--- src/rtl/bcd_display_scanner.sv ---
// Binary-to-BCD converter (sequential double-dabble) feeding a time-multiplexed digit bus.
// Optional macro LEADING_ZERO_BLANK_EN drives 4'hF on leading-zero digits (digit 0 never blanked).
//
// state     | meaning
// ST_IDLE   | bin_ready high, waiting for bin_valid
// ST_SHIFT  | BIN_W double-dabble shift cycles
// ST_COMMIT | copy BCD result to committed digits, pulse conv_done
module bcd_display_scanner #(
    parameter int BIN_W      = 14,
    parameter int NUM_DIGITS = 4,
    parameter int SCAN_DIV   = 1024
) (
    input  logic                  clk,
    input  logic                  rst_n,
    input  logic [BIN_W-1:0]      bin_in,
    input  logic                  bin_valid,
    output logic                  bin_ready,
    output logic                  conv_done,
    output logic                  ovf,
    output logic [3:0]            digit_value,
    output logic [NUM_DIGITS-1:0] digit_sel
);

    function automatic int unsigned pow10(input int n);
        int unsigned r;
        r = 1;
        for (int i = 0; i < n; i++) r = r * 10;
        return r;
    endfunction

    localparam int unsigned      MAX_VAL = pow10(NUM_DIGITS) - 1;
    localparam logic [BIN_W-1:0] MAX_BIN = BIN_W'(MAX_VAL);
    localparam int SH_W  = $clog2(BIN_W + 1);
    localparam int IDX_W = (NUM_DIGITS > 1) ? $clog2(NUM_DIGITS) : 1;
    localparam int CNT_W = $clog2(SCAN_DIV);

    typedef enum logic [1:0] {ST_IDLE, ST_SHIFT, ST_COMMIT} state_t;

    state_t                     state;
    logic [BIN_W-1:0]           bin_sr;
    logic [NUM_DIGITS-1:0][3:0] bcd_sr;
    logic [NUM_DIGITS-1:0][3:0] bcd_adj;
    logic [NUM_DIGITS-1:0][3:0] committed;
    logic [SH_W-1:0]            sh_cnt;
    logic                       sat;

    always_comb begin
        for (int i = 0; i < NUM_DIGITS; i++) begin
            bcd_adj[i] = (bcd_sr[i] >= 4'd5) ? bcd_sr[i] + 4'd3 : bcd_sr[i];
        end
    end

    always_ff @(posedge clk or negedge rst_n) begin
        if (!rst_n) begin
            state     <= ST_IDLE;
            bin_sr    <= '0;
            bcd_sr    <= '0;
            sh_cnt    <= '0;
            sat       <= 1'b0;
            committed <= '0;
            bin_ready <= 1'b1;
            conv_done <= 1'b0;
            ovf       <= 1'b0;
        end else begin
            conv_done <= 1'b0;
            case (state)
                ST_IDLE: begin
                    if (bin_valid && bin_ready) begin
                        bin_sr    <= (bin_in > MAX_BIN) ? MAX_BIN : bin_in;
                        sat       <= (bin_in > MAX_BIN);
                        bcd_sr    <= '0;
                        sh_cnt    <= '0;
                        bin_ready <= 1'b0;
                        state     <= ST_SHIFT;
                    end
                end
                ST_SHIFT: begin
                    {bcd_sr, bin_sr} <= {bcd_adj, bin_sr} << 1;
                    sh_cnt           <= sh_cnt + SH_W'(1);
                    if (sh_cnt == SH_W'(BIN_W - 1)) state <= ST_COMMIT;
                end
                ST_COMMIT: begin
                    committed <= bcd_sr;
                    ovf       <= sat;
                    conv_done <= 1'b1;
                    bin_ready <= 1'b1;
                    state     <= ST_IDLE;
                end
                default: state <= ST_IDLE;
            endcase
        end
    end

    // Scanner free-runs; new digits only reach the bus at a scan-index advance.
    logic [CNT_W-1:0] scan_cnt;
    logic [IDX_W-1:0] scan_idx;
    logic [IDX_W-1:0] nxt_idx;
    logic [3:0]       nxt_val;
`ifdef LEADING_ZERO_BLANK_EN
    logic [NUM_DIGITS-1:0] blank;
    logic                  zero_above;
`endif

    always_comb begin
        nxt_idx = (scan_idx == IDX_W'(NUM_DIGITS - 1)) ? '0 : scan_idx + IDX_W'(1);
        nxt_val = committed[nxt_idx];
`ifdef LEADING_ZERO_BLANK_EN
        blank      = '0;
        zero_above = 1'b1;
        for (int i = NUM_DIGITS - 1; i > 0; i--) begin
            zero_above = zero_above && (committed[i] == 4'd0);
            blank[i]   = zero_above;
        end
        if (blank[nxt_idx]) nxt_val = 4'hF;
`endif
    end

    always_ff @(posedge clk or negedge rst_n) begin
        if (!rst_n) begin
            scan_cnt    <= '0;
            scan_idx    <= '0;
            digit_sel   <= ~NUM_DIGITS'(1);
            digit_value <= 4'd0;
        end else if (scan_cnt == CNT_W'(SCAN_DIV - 1)) begin
            scan_cnt    <= '0;
            scan_idx    <= nxt_idx;
            digit_sel   <= ~(NUM_DIGITS'(1) << nxt_idx);
            digit_value <= nxt_val;
        end else begin
            scan_cnt <= scan_cnt + CNT_W'(1);
        end
    end

endmodule

--- config.mk ---
export PLATFORM = asap7
export DESIGN_NAME = bcd_display_scanner
export DESIGN_NICKNAME = d
export VERILOG_FILES = /design/src/rtl/bcd_display_scanner.sv
export SDC_FILE = /design/constraint.sdc
export NUM_CORES = 1
export LEC_CHECK = 0
export BUFFER_PORTS_ARGS = -buffer_cell BUFx2_ASAP7_75t_R
export CAP_MARGIN = 20
export CORE_MARGIN = 0.75
export CORE_UTILIZATION = 30
export CORNER = TC
export DETAILED_ROUTE_END_ITERATION = 16
export PLACE_DENSITY = 0.54
export SLEW_MARGIN = 20
export SYNTH_ARGS = -nofsm -noshare
export SYNTH_HDL_FRONTEND = slang
export SYNTH_SLANG_ARGS = --single-unit
--- constraint.sdc ---
# times in ps, capacitances in fF
create_clock -name clk -period 440 [get_ports clk]
set_clock_uncertainty 10 [all_clocks]
set_input_delay 88 -clock clk [delete_from_list [all_inputs] [get_ports clk]]
set_output_delay 88 -clock clk [all_outputs]
set_load 2 [all_outputs]
==> impl_metrics.yaml, run 1 <==
global_route:
  grt_max_degree: 37
  grt_usage_pct: 5.72
  grt.overflow.total: 0
  first_global_vias: 3315
  grt_pass1_wl_um: 1650
cells_and_area:
  mostFrequentLayoutCells: "DFFASRHQNx1, TIEHIx1, INVx1"
  drive_above_1_share_pct: 25.4
  nets: 477
  utilization_pct: 35.1
  syn2layout_area_growth_pct: 15.2
  antenna_cells: 0
  design_area_um2: 64.5
synth:
  ys_seq_area_share_pct: 51.5
  synthCells: 366
  ys_warn_count: 1
  synth-seq-cells: 76
  synth_top_cell_by_area: "DFFASRHQNx1"
  synth_area_leaders: "DFFASRHQNx1, OA21x2, NAND2x1, OAI22x1, AO21x1"
  synth_top_area_share_pct: 51.5
  syn_avg_cell_area_um2: 0.153
  synth.distinct_cells: 29
  syn_area_um2: 56.0
timing:
  slew_headroom_pct: 46.2
  holdWs_ps: 13.4
  rsz0062_at_grt: "false"
  max_freq_ghz: 3.01
  worst_slew_pin_slew_ps: 172
  period_minus_slack_ps: 333
  setup_viol: 0
  hold_viol_final: 0
  fin_crit_sh_pct: 75.6
  fin_tns_setup_ps: 0
  drv_slew: 0
  setup_slack_ps: 107
cts:
  ctsResizeCount: 0
  postCtsSetupBuffers: 0
  path_clk_slew_ps: 25
  clkSinkCount: 76
  cts_tree: "done"
  tritoncts.num_buffers: 9
  htree_num_levels: 3
  clockRootBuffer: "BUFx4"
  insertion_delay_ps: 66
  clockBufferDepth: 2
  postCtsHoldBufs: 0
place:
  pre_cts_slack_ps: 111
  hpwl_um: 728
  gp_congestion: 0.550
  io_buffers: 27
  placed_area_um2: 62.8
die:
  dieArea_um2: 230
  fp-row-count: 50
  die_x_um: 15.2
  start_util_pct: 30.5
  die_y_um: 15.2
  fp.coreArea_um2: 184
  boundaryPins: 28
power:
  leakage_nw: 50.4
  powerDensity_nw_per_um2: 4350
  irDropWorstVdd_uv: 1290
drt:
  wl_um: 1010
  dr_total_vias: 3630
  dr.pass1.iters: 4
  drt_iter0_markers: 135
  drcViolationCount: 0
  wl_per_cell_um: 1.79
  vias_per_cell: 6.42
  ant_nets: 0
run_status:
  status: "completed"
hold_path:
  hold_class: "input pin to asynchronous set/reset pin"
flow_run:
  timing.max_cap.violations: 0
critical_path:
  crit_type: "flip-flop to flip-flop"
  cp-start-kind: "flip-flop"
  critPathRequiredTime_ps: 478
  cp-end-kind: "flip-flop"
  cp_max_fo: 15
  crit_arrival_ps: 370
-- critical path: stages, from the launching register on --
cell,delay (ps)
DFFASRHQNx1,62
INVx1,36
NAND2x1,72
INVx1,78
NAND2x1,27
OA21x2,25
-- final cells by class --
| type | count | area [um2] |
|---|---|---|
| timing repair buffer | 32 | 2.46 |
| clock buffer | 11 | 1.27 |
| sequential | 76 | 28.8 |
| tap | 100 | 2.92 |
| clock inverter | 5 | 0.423 |
| multi-input combinational | 223 | 23.4 |
| inverter | 42 | 1.84 |
| tie | 76 | 3.32 |
| fill | 875 | 119 |
-- metrics by stage --
step | total power, mW | instances
3_3_place_gp | 0.153 | 549
3_5_place_dp | 0.153 | 549
4_1_cts | 0.284 | 565
5_1_grt | 0.291 | 565
2_1_floorplan | 0.145 | 441
6_report | 0.281 | 565
-- power breakdown --
part	leakage, nW	switching (mW)	internal, mW	total [mW]
clock network	2.04	0.0746	0.0573	0.132
registers	12.5	0	0.132	0.132
logic	35.9	0.0128	0.00404	0.0169
-- state kept, by name (all words and copies together), names as in the netlist, 2 cells and up --
signal and flops:
state 2, scan_cnt 10, bcd_sr 16, bin_sr 14
committed 16, digit_value 4, sh_cnt 4, scan_idx 2
digit_sel 4
-- cells by family after synthesis --
logic type      after synthesis  share of synthesized area, %
simple gates                 99                          15.8
xor+xnor                     10                          2.87
compound gates              114                          23.2
other cells                   1                        0.0781
buf+inv                      66                          6.59
flops                        76                          51.5
-- cells in the mapped netlist --
master and count:
OR4x1 8, OR3x1 19, OR2x2 5, OAI22x1 14, AOI221x1 2, XOR2x2 8, TIEHIx1 1, AND2x2 6
AOI21x1 5, AOI22x1 4, AND3x1 13, AO22x1 2, INVx1 42, BUFx3 2, XNOR2x2 2, BUFx2 21
OA222x2 1, OR5x1 2, OA211x2 15, OA21x2 33, AND4x1 2, AO221x1 1, OAI21x1 10, AO32x1 4
NOR2x1 8, DFFASRHQNx1 76, BUFx6f 1, AO21x1 23, NAND2x1 36
-- layer usage --
layer	track usage [%]	wire [um]
M7	0	0
M6	0	0
M5	1.48	14
M4	2.39	79
M3	10.9	479
M2	13.4	440
-- final timing paths --
check | depth (start not counted) | start | endpoint | slack, ps
setup / recovery | 5 | state[1]$_DFFE_PN0P_ | committed[3]$_DFFE_PN0P_ | 107
hold / removal | 1 | rst_n | scan_idx[0]$_DFFE_PN0P_ | 13
setup reg to reg | 5 | state[1]$_DFFE_PN0P_ | committed[3]$_DFFE_PN0P_ | 107
hold reg to reg | 1 | bin_sr[13]$_DFFE_PN0P_ | bcd_sr[0]$_DFFE_PN0P_ | 43
max in group asynchronous | 2 | rst_n | digit_sel[2]$_DFFE_PN1P_ | 301
min in group clk | 3 | bin_in[1] | bin_sr[1]$_DFFE_PN0P_ | 32
Note: power is estimated with default switching activity, not from simulation.
==> run 2: changes to the inputs <==
Settings changed: ABC_AREA set to 1.
Clock period 440 ps to 340 ps, I/O delays scaled along.
==> run 2 against run 1 <==
Net effect: sequential power rose to 3.3 times the previous value; first-iteration DRC count fell by 59%; critical path depth increased by 1; synthesized area grew 12%; sequential cell count stayed put; critical path type unchanged; die area grew 11%; setup slack got worse by 50 ps.
==> impl_metrics.yaml, run 2 <==
synth:
  synthCells: 410
  synth_comb_area_leader: "simple AND/OR/NAND/NOR gates"
  ys_warn_count: 1
  synth_top_cell_by_area: "DFFASRHQNx1"
  async_flop_share_pct: 100
  synthSimpleGateAreaFrac_pct: 23.1
  synth_commonest_cells: "DFFASRHQNx1, NOR2x1, INVx1"
  synth_most_common_cell: "DFFASRHQNx1"
  synth_top_area_share_pct: 45.9
  ys_seq_area_share_pct: 45.9
  synth_compound_gate_area_share_pct: 20.5
  synth_area_leaders: "DFFASRHQNx1, OAI21x1, NOR2x1, NAND2x1, AO21x1"
  synth.distinct_cells: 34
  synth_xor_area_share_pct: 2.81
  syn_avg_cell_area_um2: 0.153
  synth_fa_ha_area_share_pct: 0
  synth-main-ff-cell: "DFFASRHQNx1"
  syn_area_um2: 62.7
  synth-seq-cells: 76
drt:
  wl_m3_um: 509
  wl_per_cell_um: 1.65
  dr_total_vias: 3721
  drcViolationCount: 0
  dr.pass1.iters: 2
  vias_per_cell: 5.98
  ant_nets: 0
  drt_iter0_markers: 55
  m2_length_um: 429
  m4WireLength_um: 70
  wl_um: 1030
place:
  pre_cts_slack_ps: 57.8
  gp_congestion: 0.523
  dp.cells: 606
  placed_area_um2: 69.4
  io_buffers: 27
  hpwl_um: 732
timing:
  drv_slew: 0
  fin_tns_setup_ps: 0
  hold_viol_final: 0
  rsz0062_at_grt: "false"
  period_minus_slack_ps: 282
  worst_slew_pin_slew_ps: 168
  setup_slack_ps: 57.7
  slew_headroom_pct: 47.5
  setup_viol: 0
  max_freq_ghz: 3.54
  fin_crit_sh_pct: 83.0
cts:
  ctsResizeCount: 0
  insertion_delay_ps: 65
  tritoncts.num_buffers: 9
  clockBufferDepth: 2
  path_clk_slew_ps: 25
  postCtsSetupBuffers: 0
  clkSinkCount: 76
  clockRootBuffer: "BUFx4"
  cts_tree: "done"
  postCtsHoldBufs: 0
  htree_num_levels: 3
power:
  leakage_nw: 46.3
  irDropWorstVdd_uv: 3280
  total_power_mw: 1.03
  powerDensity_nw_per_um2: 14500
die:
  fp-row-count: 53
  start_util_pct: 30.4
  fp.coreArea_um2: 206
  die_x_um: 16.0
  dieArea_um2: 255
  boundaryPins: 28
  die_y_um: 16.0
global_route:
  first_global_vias: 3434
  grt_usage_pct: 5.35
  grt_pass1_wl_um: 1700
  grt_max_degree: 36
  grt.overflow.total: 0
critical_path:
  regToRegStartpoint: "state[1]$_DFFE_PN0P_"
  cp-end-kind: "flip-flop"
  critPathRequiredTime_ps: 377
  crit_path_start: "state[1]$_DFFE_PN0P_"
  crit_arrival_ps: 319
  cp_max_fo: 21
  cp-start-kind: "flip-flop"
  reg2reg_slack_ps: 58
  crit_type: "flip-flop to flip-flop"
cells_and_area:
  drive_above_1_share_pct: 25.2
  antenna_cells: 0
  mostFrequentLayoutCells: "DFFASRHQNx1, TIEHIx1, NOR2x1"
  fillerInstances: 1016
  nets: 528
  stdcell_count: 622
  syn2layout_area_growth_pct: 13.7
  ff_latch_area_um2: 28.8
  design_area_um2: 71.3
  multi_input_area_um2: 29.1
  largestRegisters: "bcd_sr: 16 flops, committed: 16 flops, bin_sr: 14 flops"
run_status:
  status: "completed"
hold_path:
  hold_start: "bin_in[0]"
  hold_class: "input pin to flip-flop"
flow_run:
  timing.max_cap.violations: 0
==> run 2: cell types whose count changed after synthesis, sizes merged, moves of 13 or more <==
cell and delta:
OA21 -16, OAI21 +25, NAND3 +13, OR3 -17
NOR2 +44, OA211 -15
==> run 2: final cells by class <==
cell class / instances / share of cell area, %
Tie cell: 76 / 4.66
Inverter: 50 / 3.35
Clock buffer: 12 / 2.15
Timing Repair Buffer: 36 / 3.86
Sequential cell: 76 / 40.4
Tap cell: 106 / 4.33
Multi-Input combinational cell: 262 / 40.8
Clock inverter: 4 / 0.470
==> run 2: power breakdown <==
part / internal, mW / leakage, nW / switching [mW]
clock network: 0.0899 / 2.38 / 0.0978
registers: 0.351 / 12.6 / 0.0852
logic: 0.186 / 31.3 / 0.222
total: 0.627 / 46.3 / 0.405
==> run 2: logic make-up (layout without fill, tap and decap cells) <==
group                     Yosys count  count (layout)
and+or+nand+nor                   138             138
AOI/OAI and AO/OA                 113             113
DFF                                76              76
buffers and inverters              71             102
xor gates and xnor gates           11              11
other                               1              76
==> run 2: final timing paths <==
kind	end	cells past startpoint
worst max-delay path	bin_sr[6]$_DFFE_PN0P_	6
worst min-delay path	bin_sr[0]$_DFFE_PN0P_	3
worst max register to register	bin_sr[6]$_DFFE_PN0P_	6
worst min register to register	bcd_sr[0]$_DFFE_PN0P_	1
max in group asynchronous	bcd_sr[3]$_DFFE_PN0P_	2
min in group asynchronous	digit_value[2]$_DFFE_PN0P_	1
==> run 2: worst max-delay path: stages (launching register included) <==
cell         delay (ps)
DFFASRHQNx1          89
INVx3                27
NOR2x2               15
INVx2                56
AND2x2               39
OAI21x1              12
AOI21x1              14
==> run 2: metrics by stage <==
stage               hold WS [ps]  util (%)
CTS                         5.65      34.6
floorplan                   31.3         -
global route                2.56      34.6
finish                      8.69      34.6
global placement            46.2      33.7
detailed placement          46.5      33.7
==> run 2: routing by layer <==
metal / vias up / global-route usage (%) / share of wire [%]
M4: 16 / 2.26 / 6.8
M3: 125 / 10.4 / 50
M5: 0 / 1.42 / 1.7
M7: - / 0 / 0
M6: 0 / 0 / 0
M1: 1448 / - / -
M2: 2132 / 12.1 / 42
==> run 3: changes to the inputs <==
Settings changed: ABC_AREA 1 to 0.
Clock period 340 ps to 280 ps, I/O delays scaled along.
==> run 3 against run 2 <==
Net effect: register-to-register slack lost 44 ps; largest power group is now clock; sequential cell count is the same; fmax grew 5.9%; combinational power shrank 93%; setup slack lost 44 ps; utilization grew 1.6 points; sequential power shrank 52%; critical path type unchanged.
==> impl_metrics.yaml, run 3 (synthesized netlist as in run 1, its figures left out) <==
die:
  boundaryPins: 28
  fp-row-count: 50
  dieArea_um2: 230
  die_y_um: 15.2
  start_util_pct: 30.5
  fp.coreArea_um2: 184
  die_x_um: 15.2
critical_path:
  crit_arrival_ps: 316
  cp-end-kind: "flip-flop"
  cp_cell_sequence: "OR5x1 -> OR4x2 -> OR3x1 -> AND2x2"
  crit_slowest_cell: "DFFASRHQNx1"
  cp_max_fo: 11
  critPathRequiredTime_ps: 330
  max_stage_delay_ps: 68
  crit_type: "flip-flop to flip-flop"
  cp-start-kind: "flip-flop"
drt:
  wl_per_cell_um: 1.74
  drt_iter0_markers: 89
  drcViolationCount: 0
  vias_per_cell: 6.29
  dr.pass1.iters: 3
  wl_um: 1020
  dr_total_vias: 3681
  ant_nets: 0
place:
  hpwl_um: 754
  io_buffers: 27
  gp_congestion: 0.555
  pre_cts_slack_ps: 8.28
  dp.cells: 565
timing:
  fin_tns_setup_ps: 0
  slew_headroom_pct: 67.9
  drv_slew: 0
  fin_crit_sh_pct: 95.2
  rsz0062_at_grt: "false"
  setup_slack_ps: 13.4
  holdWs_ps: 5.70
  worst_slew_pin_slew_ps: 103
  max_freq_ghz: 3.75
  period_minus_slack_ps: 267
  hold_viol_final: 0
  setup_viol: 0
cts:
  postCtsSetupBuffers: 0
  clkSinkCount: 76
  clockRootBuffer: "BUFx4"
  tritoncts.num_buffers: 9
  htree_num_levels: 3
  path_clk_slew_ps: 24
  cts_tree: "done"
  clockBufferDepth: 2
  insertion_delay_ps: 63
cells_and_area:
  stdcell_count: 585
  syn2layout_area_growth_pct: 18.8
  antenna_cells: 0
  fillerInstances: 864
  drive_above_1_share_pct: 28.7
  mostFrequentLayoutCells: "DFFASRHQNx1, TIEHIx1, INVx1"
  largestRegisters: "bcd_sr: 16 flops, committed: 16 flops, bin_sr: 14 flops"
  utilization_pct: 36.2
  nets: 497
global_route:
  grt_max_degree: 23
  grt_usage_pct: 5.73
  grt_pass1_wl_um: 1680
  first_global_vias: 3343
  grt.overflow.total: 0
power:
  leakage_nw: 54.7
  irDropWorstVdd_uv: 2320
  powerDensity_nw_per_um2: 6990
hold_path:
  hold_class: "input pin to flip-flop"
run_status:
  status: "completed"
flow_run:
  timing.max_cap.violations: 0
-- run 3: changes by cell type in the layout (fill, tap and decap cells not counted), moves of 7 or more --
cell     delta
NAND3x1    -11
OA211x2    +15
NOR2x1     -38
OA21x2     +16
AOI21x1     -8
NAND2x2     -7
AND2x2      -7
OR4x1       +7
OR3x1      +17
OAI21x1    -25
BUFx3       +9
-- run 3: routing by layer --
layer	vias to the layer above	routed length (um)	part of all wire (%)	GRT usage (%)
M4	15	65	6.4	1.89
M3	136	494	49	10.9
M5	0	15	1.5	1.41
M7	-	0	0	0
M6	0	0	0	0
M2	2120	444	44	14.0
M1	1410	-	-	-
-- run 3: path summary, 6_finish.rpt --
| path | end | slack, ps | startpoint | depth (start not counted) |
|---|---|---|---|---|
| max | scan_idx[1]$_DFFE_PN0P_ | 13 | scan_cnt[3]$_DFF_PN0_ | 4 |
| min | bin_sr[8]$_DFFE_PN0P_ | 6 | bin_in[8] | 3 |
| max reg2reg | scan_idx[1]$_DFFE_PN0P_ | 13 | scan_cnt[3]$_DFF_PN0_ | 4 |
| min reg2reg | bin_sr[1]$_DFFE_PN0P_ | 46 | bin_sr[1]$_DFFE_PN0P_ | 1 |
| max in group asynchronous | bcd_sr[2]$_DFFE_PN0P_ | 167 | rst_n | 3 |
| min in group asynchronous | scan_cnt[7]$_DFF_PN0_ | 8 | rst_n | 2 |
-- run 3: layout make-up --
cell class / instances / area, um2 / share of cell area [%]
clock inverter: 2 / 0.160 / 0.241
timing repair buffer: 52 / 4.27 / 6.42
clock buffer: 14 / 1.75 / 2.63
sequential: 76 / 28.8 / 43.3
inverter: 42 / 1.84 / 2.76
tap: 100 / 2.92 / 4.38
tie: 76 / 3.32 / 5.00
multi-input combinational: 223 / 23.4 / 35.2
-- run 3: report_power, final --
| group | internal (mW) | switching (mW) | total [mW] |
|---|---|---|---|
| sequential | 0.208 | 0 | 0.208 |
| clock | 0.118 | 0.112 | 0.229 |
| combinational | 0.00737 | 0.0205 | 0.0279 |
| total | 0.333 | 0.132 | 0.465 |
-- run 3: stage by stage --
stage	total power, mW	area [um2]
after CTS	0.469	66.4
after global placement	0.241	64.3
after floorplan	0.228	59.3
after global routing	0.482	66.5
after detailed placement	0.241	64.3
final	0.465	66.5
-- run 3: worst max-delay path: cells and delay by family (launching register included) --
| kind | cells | cell delay (ps) |
|---|---|---|
| simple gates | 4 | 183 |
| flops | 1 | 68 |
-- run 3: timing repair --
action                                  CTS  global route
hold buffers                              2             2
resized for setup                         0             1
endpoints found under the setup margin    0             1
endpoints found under the hold margin    14             2
